## src/rtl/simon_pkg.sv

```systemverilog
`default_nettype none
// ============================================================================
// Module   : simon_pkg
// Brief    : Shared state codes, LFSR feedback mask and one-hot helpers for
//            the Simon game engine.
// Revision : 1.0 - initial release
// ============================================================================
package simon_pkg;

    typedef enum logic [2:0] {
        S_IDLE     = 3'd0,
        S_ADD      = 3'd1,
        S_SHOW_ON  = 3'd2,
        S_SHOW_OFF = 3'd3,
        S_WAIT_IN  = 3'd4,
        S_WAIT_REL = 3'd5,
        S_FAIL     = 3'd6,
        S_WIN      = 3'd7
    } simon_state_e;

    localparam logic [15:0] c_LFSR_MASK = 16'hB400;
    localparam int          c_MAX_CH    = 16;

    // Helpers take the widest channel vector; narrower vectors are zero-extended.
    function automatic logic f_is_onehot(input logic [c_MAX_CH-1:0] v);
        return (v != '0) && ((v & (v - 16'd1)) == '0);
    endfunction

    function automatic logic [3:0] f_onehot_idx(input logic [c_MAX_CH-1:0] v);
        logic [3:0] idx;
        idx = '0;
        for (int i = 0; i < c_MAX_CH; i++) begin
            if (v[i]) idx = 4'(i);
        end
        return idx;
    endfunction

endpackage : simon_pkg
`default_nettype wire

```

## src/rtl/simon_lfsr.sv

```systemverilog
`default_nettype none
// ============================================================================
// Module   : simon_lfsr
// Brief    : Free-running 16-bit Galois LFSR used as the colour source.
// Revision : 1.0 - initial release
// ============================================================================
module simon_lfsr
    import simon_pkg::*;
#(
    parameter logic [15:0] SEED = 16'hACE1
) (
    input  logic        clk,
    input  logic        reset_n,
    output logic [15:0] o_lfsr
);

    logic [15:0] r_lfsr;

    always_ff @(posedge clk or negedge reset_n) begin
        if (!reset_n) r_lfsr <= SEED;
        else          r_lfsr <= (r_lfsr >> 1) ^ (r_lfsr[0] ? c_LFSR_MASK : 16'h0000);
    end

    assign o_lfsr = r_lfsr;

endmodule : simon_lfsr
`default_nettype wire

```

## src/rtl/simon_core.sv

```systemverilog
`default_nettype none
// ============================================================================
// Module   : simon_core
// Brief    : Parametrised Simon game engine: sequence generation, playback,
//            input checking, timeout and win detection on a tick enable.
// Revision : 1.0 - initial release
// ============================================================================
module simon_core
    import simon_pkg::*;
#(
    parameter int          NUM_CH        = 4,
    parameter int          MAX_LEN       = 16,
    parameter int          ON_TICKS      = 2,
    parameter int          OFF_TICKS     = 1,
    parameter int          TIMEOUT_TICKS = 20,
    parameter logic [15:0] SEED          = 16'hACE1
) (
    input  logic                             clk,
    input  logic                             reset_n,
    input  logic                             tick,
    input  logic                             start,
    input  logic [NUM_CH-1:0]                btn,
    output logic [NUM_CH-1:0]                led,
    output logic                             error_led,
    output logic                             win_led,
    output logic [$clog2(MAX_LEN+1)-1:0]     level,
    output logic [2:0]                       state
);

    localparam int c_CH_W    = (NUM_CH <= 2) ? 1 : $clog2(NUM_CH);
    localparam int c_LEN_W   = $clog2(MAX_LEN + 1);
    localparam int c_ADDR_W  = (MAX_LEN <= 2) ? 1 : $clog2(MAX_LEN);
    localparam int c_TMR_MAX = (ON_TICKS > OFF_TICKS)
                             ? ((ON_TICKS > TIMEOUT_TICKS) ? ON_TICKS : TIMEOUT_TICKS)
                             : ((OFF_TICKS > TIMEOUT_TICKS) ? OFF_TICKS : TIMEOUT_TICKS);
    localparam int c_TMR_W   = $clog2(c_TMR_MAX + 1);

    simon_state_e        r_state, w_state_nxt;
    logic [c_LEN_W-1:0]  r_level, w_level_nxt;
    logic [c_LEN_W-1:0]  r_index, w_index_nxt;
    logic [c_TMR_W-1:0]  r_timer;
    logic [NUM_CH-1:0]   r_btn_prev;
    logic [c_CH_W-1:0]   r_mem [MAX_LEN];

    logic [15:0]         w_lfsr;
    logic [c_CH_W-1:0]   w_raw, w_colour, w_cur;
    logic                w_press, w_match, w_last;
    logic                w_on_done, w_off_done, w_timeout;
    logic                w_unused_lfsr;

    simon_lfsr #(.SEED(SEED)) u_lfsr (
        .clk     (clk),
        .reset_n (reset_n),
        .o_lfsr  (w_lfsr)
    );

    // Only the low bits pick a colour; a single fold maps them into range.
    assign w_raw         = w_lfsr[c_CH_W-1:0];
    assign w_colour      = ({1'b0, w_raw} >= (c_CH_W+1)'(NUM_CH)) ? w_raw - c_CH_W'(NUM_CH) : w_raw;
    assign w_unused_lfsr = ^w_lfsr;

    assign w_cur      = r_mem[r_index[c_ADDR_W-1:0]];
    assign w_last     = (r_index == r_level - c_LEN_W'(1));
    assign w_press    = f_is_onehot(16'(btn)) && (r_btn_prev == '0);
    assign w_match    = (f_onehot_idx(16'(btn)) == 4'(w_cur));
    assign w_on_done  = tick && (r_timer == c_TMR_W'(ON_TICKS - 1));
    assign w_off_done = tick && (r_timer == c_TMR_W'(OFF_TICKS - 1));
    assign w_timeout  = (TIMEOUT_TICKS != 0) && tick && (r_timer == c_TMR_W'(TIMEOUT_TICKS - 1));

    always_ff @(posedge clk or negedge reset_n) begin
        if (!reset_n) begin
            r_state    <= S_IDLE;
            r_level    <= '0;
            r_index    <= '0;
            r_timer    <= '0;
            r_btn_prev <= '0;
        end else begin
            r_state    <= w_state_nxt;
            r_level    <= w_level_nxt;
            r_index    <= w_index_nxt;
            r_btn_prev <= btn;
            if (start || (w_state_nxt != r_state)) r_timer <= '0;
            else if (tick)                         r_timer <= r_timer + c_TMR_W'(1);
        end
    end

    always_ff @(posedge clk) begin
        if ((r_state == S_ADD) && !start) r_mem[r_level[c_ADDR_W-1:0]] <= w_colour;
    end

    always_comb begin
        w_state_nxt = r_state;
        w_level_nxt = r_level;
        w_index_nxt = r_index;
        if (start) begin
            w_state_nxt = S_ADD;
            w_level_nxt = '0;
            w_index_nxt = '0;
        end else begin
            case (r_state)
                S_ADD: begin
                    w_level_nxt = r_level + c_LEN_W'(1);
                    w_index_nxt = '0;
                    w_state_nxt = S_SHOW_ON;
                end
                S_SHOW_ON: if (w_on_done) w_state_nxt = S_SHOW_OFF;
                S_SHOW_OFF: begin
                    if (w_off_done) begin
                        w_index_nxt = w_last ? '0 : r_index + c_LEN_W'(1);
                        w_state_nxt = w_last ? S_WAIT_IN : S_SHOW_ON;
                    end
                end
                // A press in the same cycle as the final tick takes precedence.
                S_WAIT_IN: begin
                    if (w_press)        w_state_nxt = w_match ? S_WAIT_REL : S_FAIL;
                    else if (w_timeout) w_state_nxt = S_FAIL;
                end
                S_WAIT_REL: begin
                    if (btn == '0) begin
                        if (!w_last) begin
                            w_index_nxt = r_index + c_LEN_W'(1);
                            w_state_nxt = S_WAIT_IN;
                        end else if (r_level == c_LEN_W'(MAX_LEN)) begin
                            w_state_nxt = S_WIN;
                        end else begin
                            w_state_nxt = S_ADD;
                        end
                    end
                end
                S_IDLE, S_FAIL, S_WIN: ;
                default: w_state_nxt = S_IDLE;
            endcase
        end
    end

    always_comb begin
        led = '0;
        case (r_state)
            S_SHOW_ON:  led = NUM_CH'(1) << w_cur;
            S_WAIT_REL: led = r_btn_prev;
            S_WIN:      led = '1;
            default:    led = '0;
        endcase
    end

    assign error_led = (r_state == S_FAIL);
    assign win_led   = (r_state == S_WIN);
    assign level     = r_level;
    assign state     = r_state;

endmodule : simon_core
`default_nettype wire
```

## config.mk

```make
export PLATFORM = asap7
export DESIGN_NAME = simon_core
export DESIGN_NICKNAME = d
export VERILOG_FILES = /design/src/rtl/simon_pkg.sv /design/src/rtl/simon_lfsr.sv /design/src/rtl/simon_core.sv
export SDC_FILE = /design/constraint.sdc
export NUM_CORES = 1
export LEC_CHECK = 0
export BUFFER_PORTS_ARGS = -buffer_cell BUFx4_ASAP7_75t_R
export CAP_MARGIN = 0
export CORE_MARGIN = 0.5
export CORE_UTILIZATION = 29
export CORNER = TC
export CTS_BUF_LIST = BUFx2_ASAP7_75t_R
export CTS_CLUSTER_SIZE = 12
export DETAILED_ROUTE_END_ITERATION = 10
export MAX_ROUTING_LAYER = M5
export SLEW_MARGIN = 20
export SYNTH_ARGS = -nofsm -noshare
export SYNTH_HDL_FRONTEND = slang
export SYNTH_SLANG_ARGS = --single-unit
```

## constraint.sdc

```tcl
# times in ps, capacitances in fF
create_clock -name clk -period 348 [get_ports clk]
set_input_delay 69.6 -clock clk [delete_from_list [all_inputs] [get_ports clk]]
set_output_delay 69.6 -clock clk [all_outputs]
set_load 1 [all_outputs]
```

# == Word-level counts from Yosys, hierarchy flattened ==
# Memory sizes are Yosys's and may differ from the RTL's.
# Cells that the tools add are included.
# classes
n_eq_ne,16
n_shift,1
addsub,5
muxes,28
reduce_logical,17
bitwise,2
# op_table
operator,count
$mux 5,9
$mux 3,9
$and 4x16->16,1
$logic_not 16->1,1
$mux 16,1
$xor 15x16->16,1
$add 5x1->5 const B,3
$pmux 3 s5,1
$pmux 5 s3,1
$eq 3x3->1 const B,4
$pmux 4 s3,1
$eq 5x5->1 const B,2
$ne 3x3->1 const B,3
$logic_not 4->1,2
$mux 4,2
$reduce_bool 4->1,2
$eq 3x2->1 const B,2
$logic_and 1x1->1,6
$eq 5x1->1 const B,1
$eq 5x5->1,1
$logic_not 5->1,1
$sub 4x1->5 const B,1
$sub 5x1->5 const B,1
$eq 4x2->1,1
other kinds (9),12
# totals
input_bits,8
mem_count,1
reg_bits,38
mem_bits_rw,32
output_inout_bits,14
# mem_list
name,depth,width,rd,rd_ports_with_merged_regs,wr,line,source
r_mem,16,2,1,0,1,simon_core.sv:43,logic [c_CH_W-1:0] r_mem [MAX_LEN];

# == Logic depth before layout (Yosys ltp) ==
# logic_depth
word_depth,11
mapped_depth,10
depth_no_buf,8

# == Modules after synthesis ==
# A second synthesis with hierarchy kept.
# unflattened
cells_unflattened,410
area_unflattened_um2,56.016
# by_module_without_submodules
module,area_each_um2,cells_each,instances,seq_area_each_um2
simon_core,48.683,374,1,17.671
simon_lfsr,7.334,36,1,6.065

# == Least setup slack after synthesis ==
# OpenSTA, ideal clock, no wires.
# synth_path
path_kind,register to output
start,register r_index[1]
end,output port led[0]
slack_ps,-14.6
t_arrival_ps,293.0
required_ps,278.4
stages_incl_launch_ff,9
cell_sequence,DFFASRHQNx1 -> BUFx12f -> BUFx12f -> OA211x2 -> OR3x1 -> AO32x2 -> INVx1 -> AND4x1 -> AO32x1
# synth_via
elab_chain_cells,3
# synth_lines
item,line,source
from (decl),simon_core.sv:40,"logic [c_LEN_W-1:0] r_index, w_index_nxt;"
from (signal assigned),simon_core.sv:80,r_index <= w_index_nxt;
$mem_v2 16x2,--,
$shl 1x2->4,simon_core.sv:139,S_SHOW_ON: led = NUM_CH'(1) << w_cur;
$pmux 4 s3,simon_core.sv:138,case (r_state)
to (decl),simon_core.sv:23,"output logic [NUM_CH-1:0] led,"
# Every way passes these cells.

# == Worst setup path after layout ==
# Ends and elaborated chain as after synthesis.

==> qor.yml <==
status: "finished, violations left"
violations: "setup timing"
cts_buffer_depth: 2
syn_area_um2: 57.4
syn_inst: 419
fin_ws_ps: -105
slowest_delay_ps: 77
synth_xor_area_share_pct: 5.11
synth_top_area_cell: "DFFASRHQNx1"
cap_viol_max_count: 0
grt_pass1_wl_mm: 1.76
wl_per_cell_um: 1.77
io_pins: 22
synth-adder-area-share_pct: 0
p_leak_uw: 0.0573
yosys.area_share.simple_pct: 23.2
syn_area_per_cell_um2: 0.137
async_reset_ff_share_pct: 54.3
grt.overflow.total: 0
period_share_pct: 130
p_per_area_mw_per_mm2: 8660
drtPass1Iterations: 4
start_util_pct: 29.8
grt_pass1_vias: 3672
yosysSeqAreaShare_pct: 41.4
holdWs_ps: 12.0
synth_seq_cells: 70
hold_violations: 0
cts_buffers: 9
critical_path_class: "flip-flop to output port"
htree_levels: 3
fp.dieH_um: 15.1
yosys-top-cells-area: "DFFASRHQNx1 25%, DFFHQNx1 16%, OA21x2 6.9%, OR3x1 4.7%, AOI21x1 4.7%"
io_buffers: 21
skew_ps: 8.56
fmax_mhz: 2210
rows: 51
required_ps: 278
ys_types: 41
critPathMaxFanout: 5
crit_slowest_cell: "DFFASRHQNx1"
ys.flop_type: "DFFASRHQNx1"
fin_crit_ps: 453
antenna_cells: 0
finalSetupViolCount: 17
grt_start_max_net_pins: 39
vias_per_cell: 6.33
drtIter0Drc: 115
die-area_um2: 227
core_area_um2: 193
area_delta_synth_final_pct: 17.3
synth.top_cell.area_share_pct: 25.1
place.gp.congestion: 0.633
path_cells: "BUFx6f > NAND2x1 > OA211x2 > OR4x1 > AO32x2 > INVx1 > AND4x1 > AO32x1 > BUFx4f"
clockRootBuffer: "BUFx2"
slew_headroom_pct: 66.2
utilization_pct: 34.9
arrival_ps: 383
synth_comb_area_leader: "simple AND/OR/NAND/NOR gates"
totalWireLength_mm: 1.09
num_vias: 3880
drv_slew: 0
dpl.hpwl_um: 812
irDropWorstVdd_v: 0.00193
antenna_left: 0
path_clk_slew_ps: 42
yosysWarnings: 1
synth_compound_area_share_pct: 22.1
cts_tree: "done"
layout-drive-gt1-share_pct: 38.0
track_usage_pct: 7.95
worst_hold_path_type: "primary input to asynchronous set/reset pin"
drc: 0
finalNetCount: 514
grt_setup_unrepaired: "yes"
cts_sinks: 70
clock_latency_ps: 69
p_total_uw: 583
die_w_um: 15.1
critPathLaunchType: "flip-flop"
worstMarginPinSlew_ps: 108
endpoint_kind: "output port"
-- worst max-delay path: cells and delay by family, from the launching register on --
family | cells | cell delay, ps
compound gates | 3 | 104
flops | 1 | 77
simple gates | 3 | 76
buf+inv | 3 | 58
-- placed cells by master, fill, tap and decap left out, drive strengths merged, types with 2 or more instances in the layout --
master	Yosys	layout
BUF	26	75
INV	49	55
OA21	39	39
DFFASRHQN	38	38
TIEHI	1	38
DFFHQN	32	32
OR3	31	31
NAND2	25	25
NOR2	24	24
AOI21	23	23
AND3	21	21
AND2	17	17
AO21	14	14
OA211	10	10
XOR2	10	10
OAI21	9	9
OR2	9	9
AND4	9	9
XNOR2	8	8
OR4	7	7
AO32	5	5
AOI221	4	4
OA31	2	2
AOI211	2	2
-- kinds of logic after synthesis --
family,count (synthesis)
compound gates,110
buf+inv,75
xor+xnor,18
flops,70
other cells,1
simple gates,145
-- layout make-up --
type	instances	area, um2
Inverter	49	2.23
Tie cell	38	1.66
Multi-Input combinational cell	273	29.0
Sequential cell	70	23.7
Timing Repair Buffer	65	6.44
Tap cell	102	2.97
Clock inverter	6	0.481
Clock buffer	10	0.729
Fill cell	936	125
-- where the power goes --
part	switching (uW)	internal, uW	leakage [uW]
Clock	89.1	36.3	0.00122
Combinational	105	121	0.0434
Sequential	13.2	218	0.0127
Total	207	376	0.0573
-- flip-flops by register name, summed over array words and instances (netlist names) --
signal / cells
r_btn_prev: 4
r_index: 5
r_timer: 5
level: 5
state: 3
r_mem: 32
u_lfsr.o_lfsr: 16
-- layer usage --
metal | up-vias | GRT usage (%) | routed length, um
M5 | 0 | 1.86 | 22
M3 | 147 | 12.4 | 551
M7 | - | - | 0
M4 | 20 | 1.72 | 66
M6 | 0 | - | 0
M2 | 2165 | 13.8 | 448
M1 | 1548 | - | -
-- Yosys cell counts, types with 4 or more instances --
cell and instances:
AND4x2 5, DFFHQNx1 32, AOI221x1 4, BUFx2 15
INVx2 4, AND2x2 16, AO32x1 4, BUFx3 8
AND4x1 4, OA211x2 10, NAND2x1 25, XOR2x2 9
NOR2x1 24, DFFASRHQNx1 38, OR2x2 7, AO21x1 13
INVx1 45, AOI21x1 23, OAI21x1 9, XNOR2x2 6
AND3x1 19, OA21x2 39, OR3x1 31, OR4x1 7
-- per-stage QoR --
step | setup TNS, ps | setup WS (ps) | instances | cell area (um2)
global route | -899 | -121 | 613 | 67.3
finish | -727 | -105 | 613 | 67.3
floorplan | -29.3 | -14.6 | 456 | 59.0
detailed placement | -165 | -31.3 | 589 | 65.0
global placement | -134 | -28.2 | 589 | 65.0
CTS | -715 | -107 | 610 | 66.9
-- path summary, 6_finish.rpt --
| path | start | endpoint | slack (ps) | depth (start not counted) |
|---|---|---|---|---|
| max | r_index[1] | led[0] | -105 | 9 |
| min | reset_n | r_index[2] | 12 | 1 |
| max reg2reg | r_index[1] | r_timer[2] | -47 | 12 |
| min reg2reg | u_lfsr.o_lfsr[2] | u_lfsr.o_lfsr[1] | 37 | 1 |
| max in group asynchronous | reset_n | u_lfsr.o_lfsr[13] | 266 | 1 |
| min in group clk | start | state[1] | 18 | 2 |
-- repair_timing --
action,CTS,global route
cloned,1,0
pin swaps,8,8
endpoints found under the setup margin,11,41
hold buffers,1,2
setup buffers,3,2
gates resized for setup,9,8
endpoints found under the hold margin,1,2
(Power assumes the default switching activity.)
